==> config.mk <==
export PLATFORM = asap7
export DESIGN_NAME = turret1_sprite_fetch_flat
export DESIGN_NICKNAME = d
export VERILOG_FILES = /design/src/rtl/tank_pkg.sv /design/src/rtl/turret1_sprite_fetch_if.sv /design/src/rtl/turret1_rom.sv /design/src/rtl/turret1_sprite_fetch.sv /design/src/flat_wrapper.sv
export SDC_FILE = /design/constraint.sdc
export NUM_CORES = 1
export LEC_CHECK = 0
export BUFFER_PORTS_ARGS = -buffer_cell BUFx2_ASAP7_75t_R
export CAP_MARGIN = 0
export CORE_MARGIN = 0.75
export CORE_UTILIZATION = 54
export CORNER = WC
export CTS_BUF_LIST = BUFx2_ASAP7_75t_R BUFx4_ASAP7_75t_R BUFx8_ASAP7_75t_R
export DETAILED_ROUTE_END_ITERATION = 8
export GPL_ROUTABILITY_DRIVEN = 0
export PLACE_DENSITY = 0.93
export SLEW_MARGIN = 10
export SYNTH_ARGS = -nofsm -noshare
export SYNTH_HDL_FRONTEND = slang
export SYNTH_SLANG_ARGS = --single-unit
==> constraint.sdc <==
# times in ps, capacitances in fF
create_clock -name Clk -period 900 [get_ports Clk]
set_clock_uncertainty 10 [all_clocks]
set_input_delay 180 -clock Clk [delete_from_list [all_inputs] [get_ports Clk]]
set_output_delay 180 -clock Clk [all_outputs]
set_load 3 [all_outputs]
==> src/rtl/tank_pkg.sv <==
// Shared constants, turret direction encoding and the turret sprite image for the
// turret sprite fetch pipeline.
package tank_pkg;

    localparam int SPRITE_DIM = 32;
    localparam int SCREEN_W   = 640;
    localparam int SCREEN_H   = 480;
    localparam int COORD_W    = 10;
    localparam int IDX_W      = 8;
    localparam int SPR_AW     = $clog2(SPRITE_DIM);
    localparam int ROM_AW     = 2 * SPR_AW;

    localparam logic [IDX_W-1:0] TRANSP_IDX = '0;

    typedef enum logic [1:0] {
        DIR_UP    = 2'd0,
        DIR_RIGHT = 2'd1,
        DIR_DOWN  = 2'd2,
        DIR_LEFT  = 2'd3
    } dir_t;

    // Sprite image as a closed-form pattern: column 0 is transparent, every
    // other texel encodes its own row/column so each address reads back distinctly.
    function automatic logic [IDX_W-1:0] turret_texel(input logic [ROM_AW-1:0] a);
        logic [SPR_AW-1:0] u;
        logic [SPR_AW-1:0] v;
        u = a[SPR_AW-1:0];
        v = a[ROM_AW-1:SPR_AW];
        if (u == '0) return TRANSP_IDX;
        return {v[2:0], u} + IDX_W'(v[4:3]);
    endfunction

endpackage

==> src/rtl/turret1_sprite_fetch_if.sv <==
// Pixel stream and turret state bundle between the VGA timing/game logic
// (master) and the turret sprite fetch pipeline (slave).
interface turret1_sprite_fetch_if import tank_pkg::*; ();

    logic               pixel_en;
    logic               frame_start;
    logic [COORD_W-1:0] DrawX;
    logic [COORD_W-1:0] DrawY;
    logic [COORD_W-1:0] turret_x;
    logic [COORD_W-1:0] turret_y;
    logic [1:0]         turret_dir;
    logic               turret_alive;
    logic [IDX_W-1:0]   pix_index;
    logic               pix_valid;

    modport master (
        output pixel_en, frame_start, DrawX, DrawY,
        output turret_x, turret_y, turret_dir, turret_alive,
        input  pix_index, pix_valid
    );

    modport slave (
        input  pixel_en, frame_start, DrawX, DrawY,
        input  turret_x, turret_y, turret_dir, turret_alive,
        output pix_index, pix_valid
    );

endinterface

==> src/rtl/turret1_rom.sv <==
// 1024-entry turret index ROM, one-cycle synchronous read gated by the pixel strobe.
module turret1_rom import tank_pkg::*; (
    input  logic              Clk,
    input  logic              Reset_n,
    input  logic              en,
    input  logic [ROM_AW-1:0] addr,
    output logic [IDX_W-1:0]  q
);

    always_ff @(posedge Clk or negedge Reset_n) begin
        if (!Reset_n)
            q <= '0;
        else if (en)
            q <= turret_texel(addr);
    end

endmodule

==> src/rtl/turret1_sprite_fetch.sv <==
// Turret sprite fetch: per-pixel hit test and rotation against frame-latched turret
// state, ROM lookup, palette index out two pixel strobes later.
module turret1_sprite_fetch import tank_pkg::*; (
    input  logic                 Clk,
    input  logic                 Reset_n,
    turret1_sprite_fetch_if.slave bus
);

    localparam logic [SPR_AW-1:0] M = SPR_AW'(SPRITE_DIM - 1);

    logic [COORD_W-1:0] x_l, y_l;
    dir_t               dir_l;
    logic               alive_l;

    logic signed [COORD_W:0] dx, dy;
    logic                    hit_s0;
    logic [SPR_AW-1:0]       u, v;
    logic [ROM_AW-1:0]       rom_addr;
    logic [IDX_W-1:0]        rom_q, idx_d2;
    logic [2:1]              vld_pipe;

    // Turret state only changes at frame_start so the sprite never tears mid-frame.
    always_ff @(posedge Clk or negedge Reset_n) begin
        if (!Reset_n) begin
            x_l     <= '0;
            y_l     <= '0;
            dir_l   <= DIR_UP;
            alive_l <= 1'b0;
        end else if (bus.frame_start) begin
            x_l     <= bus.turret_x;
            y_l     <= bus.turret_y;
            dir_l   <= dir_t'(bus.turret_dir);
            alive_l <= bus.turret_alive;
        end
    end

    // One extra bit keeps the subtraction signed, so pixels left/above the sprite
    // go negative instead of wrapping back into range.
    assign dx     = $signed({1'b0, bus.DrawX}) - $signed({1'b0, x_l});
    assign dy     = $signed({1'b0, bus.DrawY}) - $signed({1'b0, y_l});
    assign hit_s0 = (dx[COORD_W:SPR_AW] == '0) && (dy[COORD_W:SPR_AW] == '0);

    always_comb begin
        u = dx[SPR_AW-1:0];
        v = dy[SPR_AW-1:0];
        case (dir_l)
            DIR_UP:    begin u = dx[SPR_AW-1:0];     v = dy[SPR_AW-1:0];     end
            DIR_RIGHT: begin u = dy[SPR_AW-1:0];     v = M - dx[SPR_AW-1:0]; end
            DIR_DOWN:  begin u = M - dx[SPR_AW-1:0]; v = M - dy[SPR_AW-1:0]; end
            DIR_LEFT:  begin u = M - dy[SPR_AW-1:0]; v = dx[SPR_AW-1:0];     end
            default:   ;
        endcase
    end

    assign rom_addr = {v, u};

    turret1_rom u_rom (
        .Clk     (Clk),
        .Reset_n (Reset_n),
        .en      (bus.pixel_en),
        .addr    (rom_addr),
        .q       (rom_q)
    );

    always_ff @(posedge Clk or negedge Reset_n) begin
        if (!Reset_n) begin
            vld_pipe <= '0;
            idx_d2   <= '0;
        end else if (bus.pixel_en) begin
            vld_pipe <= {vld_pipe[1], hit_s0 & alive_l};
            idx_d2   <= rom_q;
        end
    end

    assign bus.pix_valid = vld_pipe[2] && (idx_d2 != TRANSP_IDX);
    assign bus.pix_index = bus.pix_valid ? idx_d2 : '0;

endmodule

==> src/flat_wrapper.sv <==
// flat-port wrapper written by rule: the top's interface ports become plain ports
module turret1_sprite_fetch_flat import tank_pkg::*;
  (Clk, Reset_n, bus_pixel_en, bus_frame_start, bus_DrawX, bus_DrawY, bus_turret_x, bus_turret_y, bus_turret_dir, bus_turret_alive, bus_pix_index, bus_pix_valid);
  turret1_sprite_fetch_if bus_i ();
  input  logic Clk;
  input  logic Reset_n;
  input wire logic [$bits(bus_i.pixel_en)-1:0] bus_pixel_en;
  input wire logic [$bits(bus_i.frame_start)-1:0] bus_frame_start;
  input wire logic [$bits(bus_i.DrawX)-1:0] bus_DrawX;
  input wire logic [$bits(bus_i.DrawY)-1:0] bus_DrawY;
  input wire logic [$bits(bus_i.turret_x)-1:0] bus_turret_x;
  input wire logic [$bits(bus_i.turret_y)-1:0] bus_turret_y;
  input wire logic [$bits(bus_i.turret_dir)-1:0] bus_turret_dir;
  input wire logic [$bits(bus_i.turret_alive)-1:0] bus_turret_alive;
  output wire logic [$bits(bus_i.pix_index)-1:0] bus_pix_index;
  output wire logic [$bits(bus_i.pix_valid)-1:0] bus_pix_valid;
  assign bus_i.pixel_en = bus_pixel_en;
  assign bus_i.frame_start = bus_frame_start;
  assign bus_i.DrawX = bus_DrawX;
  assign bus_i.DrawY = bus_DrawY;
  assign bus_i.turret_x = bus_turret_x;
  assign bus_i.turret_y = bus_turret_y;
  assign bus_i.turret_dir = bus_turret_dir;
  assign bus_i.turret_alive = bus_turret_alive;
  assign bus_pix_index = bus_i.pix_index;
  assign bus_pix_valid = bus_i.pix_valid;
  turret1_sprite_fetch u_core (.Clk(Clk), .Reset_n(Reset_n), .bus(bus_i));
endmodule
Word-level counts from Yosys, hierarchy flattened
Cells that the tools add are included. Widths: inputs -> output; s select.

Register bits after elaboration: 41. Input bits: 47. Output and inout bits: 9.

$add $sub $neg: 5. Equality and inequality tests: 3. Muxes and demuxes: 7. Bitwise gates (word level): 1. Reductions and logical operators: 7.

Operators with widths (number): $pmux 5 s4 (2); $mux 8 (3); $sub 10x10->11 (2); $logic_not 6->1 (2); $sub 5x5->5 const A (2); $add 8x2->8 (1); $reduce_bool 8->1 (1); $logic_not 5->1 (1); $eq 2x2->1 const B (2); $eq 2x1->1 const B (1); $logic_and 1x1->1 (2); $logic_not 2->1 (1); $mux 1 (2); $and 1x1->1 (1).

Longest topological paths before layout
Gate-level depths: netlist of run 1.

Depth in word-level cells: 7. Depth in mapped cells: 18. Depth with buffers taken out: 18.

By module
From an unflattened synthesis of run 1, not the netlist that was laid out.

Cell total of the unflattened synthesis: 339. Area, all modules: 46.773 um^2.

By module, submodules not included: turret1_sprite_fetch (instances 1, cells each 287, area each 39.541 um^2); turret1_rom (instances 1, cells each 52, area each 7.232 um^2).

Worst setup path before layout of run 1
OpenSTA, ideal clock, no wires.

Path type: input -> register. From: in bus_DrawY[0]. To: reg u_core.vld_pipe[1] (netlist name). Library setup time: 34.9 ps. Data arrival time: 863.9 ps. Setup slack: -8.8 ps. Cell stages on the path: 17. Path buffers: 0. Path through: OR2x2 -> FAx1 -> AO221x1 -> NAND2x1 -> MAJx2 -> MAJx2 -> INVx1 -> FAx1 -> INVx1 -> FAx1 -> OR5x1 -> OR4x1 -> OR4x1 -> INVx1 -> AND5x1 -> AND3x1 -> AO21x1.

Cells in the longest elaborated chain, start to end: 4.

RTL lines: from (decl) (RTL line flat_wrapper.sv:10) `input wire logic [$bits(bus_i.DrawY)-1:0] bus_DrawY;`; $sub 10x10->11 (RTL line turret1_sprite_fetch.sv:40) `assign dy = $signed({1'b0, bus.DrawY}) - $signed({1'b0, y_l});`; $logic_not 6->1 (RTL line turret1_sprite_fetch.sv:41) `assign hit_s0 = (dx[COORD_W:SPR_AW] == '0) && (dy[COORD_W:SPR_AW] == '0);`; $logic_and 1x1->1 (RTL line turret1_sprite_fetch.sv:41); $and 1x1->1 (RTL line turret1_sprite_fetch.sv:70) `vld_pipe <= {vld_pipe[1], hit_s0 & alive_l};`; to (signal assigned) (RTL line turret1_sprite_fetch.sv:70); to (decl) (RTL line turret1_sprite_fetch.sv:20) `logic [2:1] vld_pipe;`.

No other way between the ends. A chain may end at the register's enable or synchronous reset.

Worst setup path after layout of run 1
From: reg u_core.y_l[1]. To: reg u_core.vld_pipe[1] (netlist name).

Cells in the longest elaborated chain, start to end: 4.

RTL lines: from (decl) (RTL line turret1_sprite_fetch.sv:11) `logic [COORD_W-1:0] x_l, y_l;`; from (signal assigned) (RTL line turret1_sprite_fetch.sv:31) `y_l <= bus.turret_y;`; $sub 10x10->11 (RTL line turret1_sprite_fetch.sv:40); $logic_not 6->1 (RTL line turret1_sprite_fetch.sv:41); $logic_and 1x1->1 (RTL line turret1_sprite_fetch.sv:41); $and 1x1->1 (RTL line turret1_sprite_fetch.sv:70).

No other way between the ends.

==> results.toml, run 1 <==
[setup_path]
cp_cell_sequence = "FAx1 -> AO221x1 -> NAND2x1 -> MAJx2 -> MAJx2 -> INVx1 -> FAx1 -> INVx1 -> FAx1 -> OR5x1 -> OR4x1 -> OR4x1 -> INVx1 -> AND5x1 -> AND3x1 -> AO21x1"
r2r_start = "u_core.y_l[1]"
cp-start-kind = "register"
criticalPathCategory = "register to register"
end_kind = "register"
slowest_stage = "DFFASRHQNx1"
r2r_end = "u_core.vld_pipe[1]"
crit_required_ps = 946
reg2reg_setup_slack_ps = 36
path_max_fanout = 4
worstPathArrival_ps = 910
r2r.worst_path.cells = 16
critical_path.max_stage_delay_ps = 131

[routing]
drt_wl_total_um = 832
vias_per_cell = 6.520
dr_total_vias = 3299
m4_length_um = 79
wl_m2_um = 288
antenna_left = 0
drc = 0
m3WireLength_um = 440
drt-pass1-iter-count = 4
wl_per_cell_um = 1.644
dr.first_iter.drc_count = 72

[hold_path]
min_from = "u_core.u_rom.q[1]"
whs_endpoint = "u_core.u_rom.q[1]"
hold_path.class = "register to register"
whs_path_depth = 1

[cells_and_area]
fin_cells = 506
multi_input_area_sq_um = 28.69
area.growth.synth_to_final_pct = 15.33
num-fill-cells = 416
seqCellArea_sq_um = 15.54
diodes = 0
num-nets-final = 488
drive_gt1_frac = 0.3744

[yosys]
ys_warn_count = 1
synth_top_cell_by_area = "DFFASRHQNx1"
async_reset_ff_frac = 1.000
synth_compound_area_frac = 0.2151
avgSynthCellArea_sq_um = 0.1365
synth_top_area_share = 0.3281
yosysMostFrequentCell = "NOR2x1"
synth_comb_area_leader = "simple AND/OR/NAND/NOR gates"
synthAdderAreaFrac = 0.03940
postSynthCellCount = 347
synth_seq_area_share = 0.3281
synth_common_cells = "NOR2x1 (44), DFFASRHQNx1 (41), AO21x1 (33)"
synth-simple-area-share = 0.2493
synthFlopType = "DFFASRHQNx1"
yosys.cell_types.count = 37
synthXorXnorAreaFrac = 0.1019
syn_area_sq_um = 47.37
ys_top_cells_by_area = "DFFASRHQNx1 (33%), NOR2x1 (8.1%), XNOR2x2 (7.1%), AO21x1 (6.1%), BUFx2 (3.1%)"
yosys_register_bits = 41

[die]
start_util = 0.5524
dieWidth_um = 10.87
die_area_sq_um = 118.1
ioPinCount = 56
core_area_sq_um = 85.76
num_rows = 34
fp.dieH_um = 10.87

[clocking]
ctsResizeCount = 0
h-tree-depth = 2
clkLatencyLatePin_ps = 85
clk_pin_slew_ps = 61
cts_setup_buffers = 0
cts_tree = "built"
cts_hold_buf = 0
clock-sinks = 41
cts-buffers-inserted = 5
cts_root_buf = "BUFx2"
cts_buffer_depth = 2

[place]
place_inst = 498
port_buffers = 55
place_hpwl_um = 666.5

[sta]
hold_viol = 0
timing.fmax_ghz = 1.157
worst_pin_slew_ps = 212.3
period_share = 0.9602
setup_viol = 0
rsz0062_at_grt = "no"
slew_violations = 0
maxSlewHeadroom = 0.3365
finalCriticalPeriod_ps = 864.2

[power]
p_leak_nw = 474.9
finalPower_uw = 143.1
power.density_mw_per_mm2 = 2619
ir_drop_v = 0.001065

[global_routing]
grt_pass1_vias = 3253
gr-total-overflow = 0
grt_usage = 0.08830
grt_pass1_wl_um = 1409
grt_max_degree = 27

[run_status]
outcome = "completed"

[flow_run]
cap_violations = 0
## stage by stage
step	setup slack [ps]	cell area (sq um)	hold slack (ps)	util	TNS, ps
after detailed placement	-45.49	53.93	73.95	0.6289	-45.49
after CTS	37.14	54.63	72.13	0.6370	0
final	35.81	54.63	72.71	0.6370	0
after global placement	-34.17	53.93	71.34	0.6289	-34.17
after floorplan	-8.817	49.12	68.25	-	-8.817
after global routing	10.05	54.63	74.85	0.6370	0
## flip-flops by register name, indices dropped and copies added, names as in the netlist
register and cells:
u_core.x_l 10, u_core.idx_d2 8, u_core.u_rom.q 8, u_core.vld_pipe 2, u_core.alive_l 1, u_core.dir_l 2, u_core.y_l 10
## cell families after synthesis
kind of cell | count (synthesis)
AOI/OAI and AO/OA | 87
xor gates and xnor gates | 30
adders and majority gates | 12
buffers and inverters | 47
DFF | 41
other | 1
and+or+nand+nor | 129
## worst max path at each step
stage | slack [ps] | end | start | cells past startpoint
floorplan | -9 | u_core.vld_pipe[1] | bus_DrawY[0] | 17
global placement | -34 | u_core.vld_pipe[1] | bus_DrawY[0] | 18
detailed placement | -45 | u_core.vld_pipe[1] | bus_DrawY[0] | 18
CTS | 37 | u_core.vld_pipe[1] | u_core.y_l[1] | 16
global route | 10 | u_core.vld_pipe[1] | u_core.y_l[1] | 16
finish | 36 | u_core.vld_pipe[1] | u_core.y_l[1] | 16
## routing by layer
layer	share of wire	vias to the layer above	global-route usage
M1	-	1314	-
M2	0.35	1749	0.1826
M3	0.53	213	0.1961
M4	0.095	23	0.02576
M5	0.028	0	0.02159
M6	0	0	0
M7	0	-	0
## placed cells by master, fill, tap and decap left out, drive strengths merged
cell type	Yosys	routed
BUF	25	74
TIEHI	1	41
OA31	4	4
AND3	13	13
OR2	10	10
XOR2	8	8
AO221	1	1
OA22	2	2
OR4	8	8
AOI21	12	12
INV	22	24
XNOR2	22	22
AO21	33	33
OAI22	2	2
AND5	3	3
OA21	11	11
AO211	2	2
OAI21	4	4
NOR3	1	1
OA222	1	1
NAND2	16	16
AND4	5	5
AOI211	5	5
NOR2	44	44
FA	4	4
NAND3	2	2
AOI22	1	1
OR5	1	1
DFFASRHQN	41	41
MAJ	8	8
AO32	4	4
AND2	16	16
OA211	5	5
OR3	10	10
## final cells by class
cell class                      count  area share
Clock buffer                        6    0.009875
Clock inverter                      2    0.002936
Inverter                           22     0.01761
Multi-Input combinational cell    258      0.5252
Sequential cell                    41      0.2845
Tap cell                           68     0.03630
Tie cell                           41     0.03283
Timing Repair Buffer               68     0.09074
## worst max-delay path, delay by kind of cell, from the launching register on
family                     cells  cell delay [ps]
AOI/OAI and AO/OA              2               91
and+or+nand+nor                6              301
DFF                            1              131
adders and majority gates      5              247
buffers and inverters          3               56
## power by group
group | leakage, nW | internal [mW] | total (mW) | switching, mW
logic | 365 | 0.0353 | 0.0657 | 0.0300
registers | 99.2 | 0.0459 | 0.0546 | 0.00861
clock network | 10.5 | 0.00826 | 0.0227 | 0.0145
Note: power is estimated with default switching activity, not from simulation.
==> run 2, diff against run 1 <==
- CORE_UTILIZATION: 54 -> 30
- PLACE_DENSITY: 0.93 -> 0.63
- SYNTH_HIERARCHICAL: not set -> 1
- SYNTH_MINIMUM_KEEP_SIZE: not set -> 0
- clock period: 900 -> 710 ps (I/O delays scaled with it)
==> run 2 against run 1 <==
Synthesized area is 1.3% lower. Clock power grew 39%. Clock-buffer cell count down 1. First-iteration DRC count shrank 2.8%. Final cell count is 7.1% higher. Worst hold slack got worse by 17 ps. Sequential share of layout area fell by 1.1 points. Die area increased by 66%. Critical path depth is 2 lower. Largest cell class unchanged. Fmax is 23% higher. Wire length up 1.8%. Power up 40%.
==> results.toml, run 2 <==
[place]
dpl_cell_area_sq_um = 55.55
port_buffers = 55
place_hpwl_um = 686

[die]
num_rows = 46
fp.dieH_um = 13.99
core_area_sq_um = 154.9
start_util = 0.3019
ioPinCount = 56
die_area_sq_um = 195.6
dieWidth_um = 13.99

[power]
power_frac_seq = 0.355
power.share.clock = 0.158
p_sw_frac = 0.3642
p_leak_nw = 511.0
power.density_mw_per_mm2 = 3524
p_sw_uw = 72.81
combinationalPowerShare = 0.487
p_int_uw = 126.6
ir_drop_v = 0.001098

[setup_path]
reg2reg_setup_slack_ps = 8
critical-path-top-delay-family = "XOR/XNOR gates"
crit_start = "u_core/x_l[0]"
worst-path-buf-inv = 2
criticalPathCategory = "register to register"
crit_required_ps = 751
cp_num_cells = 14
end_kind = "register"
cp_cell_sequence = "OR2x2 -> FAx1 -> INVx1 -> MAJx2 -> OA21x2 -> XOR2x2 -> NOR2x1 -> AO21x1 -> XNOR2x2 -> INVx2 -> FAx1 -> AND5x1 -> XNOR2x2 -> OAI22x1"
r2r.worst_path.cells = 14
path_max_fanout = 3
worstPathArrival_ps = 743
slowest_stage = "DFFASRHQNx1"
cp-start-kind = "register"
critical_path.max_stage_delay_ps = 97
r2r_start = "u_core/x_l[0]"
r2r_end = "u_core/u_rom/q[6]"
worstSetupEndpoint = "u_core/u_rom/q[6]"

[clocking]
cts-buffers-inserted = 5
cts_root_buf = "BUFx4"
clk_pin_slew_ps = 41
ctsResizeCount = 0
clkLatencyLatePin_ps = 85
h-tree-depth = 2
clock-sinks = 41
cts_tree = "built"
cts_buffer_depth = 2

[sta]
maxSlewHeadroom = 0.3799
rsz0062_at_grt = "yes"
slew_violations = 0
timing.fmax_ghz = 1.424
period_share = 0.9887
setup_viol = 0
whs_ps = 56.02
hold_viol = 0
worst_pin_slew_ps = 198.4
finalCriticalPeriod_ps = 702.0

[yosys]
synth_common_cells = "NOR2x1 (48), AO21x1 (45), DFFASRHQNx1 (41)"
postSynthCellCount = 339
yosysMostFrequentCell = "NOR2x1"
synthXorXnorAreaFrac = 0.1521
synthFlopType = "DFFASRHQNx1"
synth_compound_area_frac = 0.2282
yosys_register_bits = 41
synth_top_cell_by_area = "DFFASRHQNx1"
synth-simple-area-share = 0.2054
syn_area_sq_um = 46.77
synth_seq_area_share = 0.3323
synth_top_area_share = 0.3323
avgSynthCellArea_sq_um = 0.1380
yosys.cell_types.count = 37
synth_comb_area_leader = "compound AO/OA/AOI/OAI gates"
ys_top_cells_by_area = "DFFASRHQNx1 (33%), NOR2x1 (9.0%), AO21x1 (8.4%), XOR2x2 (7.9%), XNOR2x2 (5.8%)"
async_reset_ff_frac = 1.000
ys_warn_count = 34
synthAdderAreaFrac = 0.03273

[routing]
drt-pass1-iter-count = 3
drt_wl_total_um = 847
wl_m2_um = 344
dr.first_iter.drc_count = 70
drc = 0
wl_per_cell_um = 1.563
m4_length_um = 62
dr_total_vias = 3245
antenna_left = 0
m3WireLength_um = 409
vias_per_cell = 5.987

[cells_and_area]
final_cell_mix = "BUFx2 (80), NOR2x1 (48), AO21x1 (45), DFFASRHQNx1 (41), TIEHIx1 (41)"
layout_commonest_cell = "BUFx2"
diodes = 0
seqCellArea_sq_um = 15.54
num-nets-final = 499
largest_registers = "u_core/x_l (10), u_core/y_l (10)"
drive_gt1_frac = 0.4422
area.growth.synth_to_final_pct = 21.29
multi_input_area_sq_um = 28.94
fin_util = 0.3662
final_area_sq_um = 56.73
num-fill-cells = 759

[global_routing]
grt_pass1_vias = 3202
gr-total-overflow = 0
grt_usage = 0.05571
grt_pass1_wl_um = 1403
grt_max_degree = 27

[flow_run]
cap_violations = 0

[hold_path]
hold_path.class = "input pin to asynchronous set/reset pin"

[run_status]
outcome = "completed"
run 2: cell count changes after synthesis, sizes merged, moves of 4 or more:
cell   previous run  this run
OA211             5        12
OR4               8         1
AOI21            12         6
AND3             13         4
AO21             33        46
NOR2             44        48
OA31              4         0
NAND2            16         9
XOR2              8        24
BUF              25        17
AND2             16        20
OR3              10         5
run 2: worst min path at each step:
| stage | from | slack [ps] | cells past startpoint | to |
|---|---|---|---|---|
| after floorplan | u_core/u_rom/q[0] | 69 | 1 | u_core/u_rom/q[0] |
| after global placement | u_core/u_rom/q[6] | 73 | 1 | u_core/u_rom/q[6] |
| after detailed placement | u_core/u_rom/q[0] | 73 | 1 | u_core/u_rom/q[0] |
| after CTS | Reset_n | 55 | 1 | u_core/u_rom/q[5] |
| after global routing | Reset_n | 56 | 1 | u_core/vld_pipe[2] |
| final | Reset_n | 56 | 1 | u_core/vld_pipe[2] |
run 2: routing by layer:
metal  share of wire  vias up  GRT usage
M1                 -     1320          -
M2              0.41     1767     0.1232
M3              0.48      130     0.1094
M4             0.073       28    0.02052
M5             0.037        0    0.01931
M6                 0        0          0
M7                 0        -          0
run 2: power groups by stage:
stage                     sequential (mW)  combinational [mW]  clock [mW]
after CTS                          0.0711              0.0979      0.0325
after global routing               0.0719               0.103      0.0342
after floorplan                    0.0697              0.0823           0
final                              0.0710              0.0974      0.0316
after global placement             0.0721              0.0965           0
after detailed placement           0.0724              0.0974           0
run 2: cells by family (layout without fill, tap and decap cells):
kind of cell,count (synthesis),in the layout
XOR/XNOR,44,44
other,2,41
flip-flops,41,41
AO/OA/AOI/OAI,99,99
adder cells (fa/ha/maj),10,10
AND/OR/NAND/NOR,106,106
buffers and inverters,37,109
run 2: stage by stage:
step | setup TNS [ps] | worst slack, ps | power [mW] | cells
after floorplan | -108.9 | -50.27 | 0.1520 | 378
after global routing | -46.41 | -17.69 | 0.2088 | 542
final | 0 | 7.989 | 0.1999 | 542
after detailed placement | -379.5 | -77.03 | 0.1698 | 531
after CTS | 0 | 5.787 | 0.2016 | 542
after global placement | -332.9 | -70.05 | 0.1687 | 531
run 2: cell type report:
class,count,area share
multi-input cells,259,0.5102
clock buffers,5,0.008995
flip-flops and latches,41,0.2740
tie cells,41,0.03161
inverters,20,0.01568
well taps,92,0.04729
clock inverters,3,0.007967
repair buffers,81,0.1043
run 2: repair_timing:
item,CTS,global route
hold buffers,0,0
setup buffers,3,0
pin swaps,2,2
setup endpoints to repair,2,5
==> run 3, diff against run 2 <==
- PLACE_DENSITY: 0.63 -> not set
==> run 3 against run 2 <==
Sequential cell count did not move. Global-route usage rose by 0.10 points. Clock-buffer cell count did not move. Largest power group unchanged. Highest routed layer unchanged.
==> results.toml, run 3 (same netlist as run 2, synthesis figures left out) <==
[cells_and_area]
diodes = 0
layout_commonest_cell = "BUFx2"
num-fill-cells = 774
seqCellArea_sq_um = 15.54
multi_input_area_sq_um = 28.94
drive_gt1_frac = 0.4422
area.growth.synth_to_final_pct = 21.35
num-nets-final = 499
largest_registers = "u_core/x_l (10), u_core/y_l (10)"
fin_cells = 542
final_cell_mix = "BUFx2 (80), NOR2x1 (48), AO21x1 (45), DFFASRHQNx1 (41), TIEHIx1 (41)"

[power]
power.density_mw_per_mm2 = 3526
finalPower_uw = 200.1
p_leak_nw = 511.7
ir_drop_v = 0.001017

[clocking]
cts-buffers-inserted = 5
cts_buffer_depth = 2
cts_root_buf = "BUFx4"
clock-sinks = 41
cts_hold_buf = 0
cts_tree = "built"
clk_pin_slew_ps = 42
clkLatencyLatePin_ps = 87
h-tree-depth = 2

[setup_path]
end_kind = "register"
cp-start-kind = "register"
path_max_fanout = 3
crit_required_ps = 752
worstPathArrival_ps = 737
critical_path.max_stage_delay_ps = 98
slowest_stage = "DFFASRHQNx1"
criticalPathCategory = "register to register"
r2r_start = "u_core/x_l[0]"
cp_cell_sequence = "OR2x2 -> FAx1 -> INVx1 -> MAJx2 -> OA21x2 -> XOR2x2 -> NOR2x1 -> AO21x1 -> XNOR2x2 -> INVx2 -> FAx1 -> AND5x1 -> XNOR2x2 -> OAI22x1"
crit_start = "u_core/x_l[0]"

[routing]
antenna_left = 0
m3WireLength_um = 413
vias_per_cell = 6.004
drt-pass1-iter-count = 4
dr_total_vias = 3254
dr.first_iter.drc_count = 56
m4_length_um = 78
drc = 0
wl_m2_um = 339
wl_per_cell_um = 1.577
drt_wl_total_um = 855

[sta]
finalCriticalPeriod_ps = 694.8
setup_viol = 0
hold_viol = 0
period_share = 0.9785
timing.fmax_ghz = 1.439
worst_pin_slew_ps = 180.0
rsz0062_at_grt = "yes"
slew_violations = 0
maxSlewHeadroom = 0.4376
setup_tns_ps = 0

[place]
place_hpwl_um = 684.8
place_inst = 532
port_buffers = 55

[hold_path]
hold_path.class = "input pin to asynchronous set/reset pin"

[global_routing]
gr-total-overflow = 0
grt_pass1_wl_um = 1443
grt_usage = 0.05674
grt_pass1_vias = 3234
grt_max_degree = 28

[die]
ioPinCount = 56
fp.dieH_um = 13.99
dieWidth_um = 13.99
num_rows = 46
start_util = 0.3019
core_area_sq_um = 154.9
die_area_sq_um = 195.6

[run_status]
outcome = "completed"

[flow_run]
cap_violations = 0
==> run 3: cell count changes in the layout (fill, tap and decap cells not counted) <==
cell and delta:
BUFx3 -1, BUFx5 +1
==> run 3: repair_timing <==
| item | 4_1_cts | 5_1_grt |
|---|---|---|
| setup buffers | 1 | 1 |
| setup endpoints to repair | 1 | 5 |
| resized for setup | 0 | 0 |
| pin swaps | 1 | 4 |
==> run 3: path summary, 6_finish.rpt <==
check,to,slack (ps),cells past startpoint
min reg2reg,u_core/u_rom/q[6],73,1
min,u_core/idx_d2[1],55,1
max reg2reg,u_core/u_rom/q[6],15,14
max,u_core/u_rom/q[6],15,14
min in group Clk,u_core/x_l[4],67,2
max in group asynchronous,u_core/y_l[8],477,2
==> run 3: per-stage QoR <==
stage | area, sq um | setup slack [ps] | utilization | hold slack, ps
finish | 56.76 | 15.23 | 0.3664 | 55.39
global route | 56.76 | -7.536 | 0.3664 | 52.86
CTS | 56.69 | 0.4299 | 0.3659 | 54.53
detailed placement | 55.65 | -73.29 | 0.3592 | 74.51
global placement | 55.65 | -69.98 | 0.3592 | 73.33
floorplan | 48.52 | -50.27 | - | 69.38
==> run 3: critical path, delay by kind of cell (launching register included) <==
family | cells | cell delay (ps)
AO/OA/AOI/OAI | 3 | 100
XOR/XNOR | 3 | 157
adder cells (fa/ha/maj) | 3 | 126
buffers and inverters | 2 | 35
flip-flops | 1 | 98
AND/OR/NAND/NOR | 3 | 134
==> run 3: area by class of cell <==
cell class	instances	area share
multi-input combinational	259	0.5099
sequential	41	0.2738
timing repair buffer	81	0.1048
tap	92	0.04726
tie	41	0.03160
inverter	20	0.01567
clock buffer	5	0.008991
clock inverter	3	0.007963
==> run 3: report_power, final <==
| part | internal [mW] | switching (mW) | leakage, nW |
|---|---|---|---|
| Clock | 0.0116 | 0.0200 | 11.9 |
| Combinational | 0.0555 | 0.0416 | 403 |
| Sequential | 0.0595 | 0.0113 | 97.0 |
| Total | 0.127 | 0.0730 | 512 |
==> run 3: routing by layer <==
metal  part of all wire  GRT usage
M7                    0          0
M6                    0          0
M5                0.027    0.01502
M4                0.091    0.02749
M3                 0.48     0.1122
M2                 0.40     0.1225
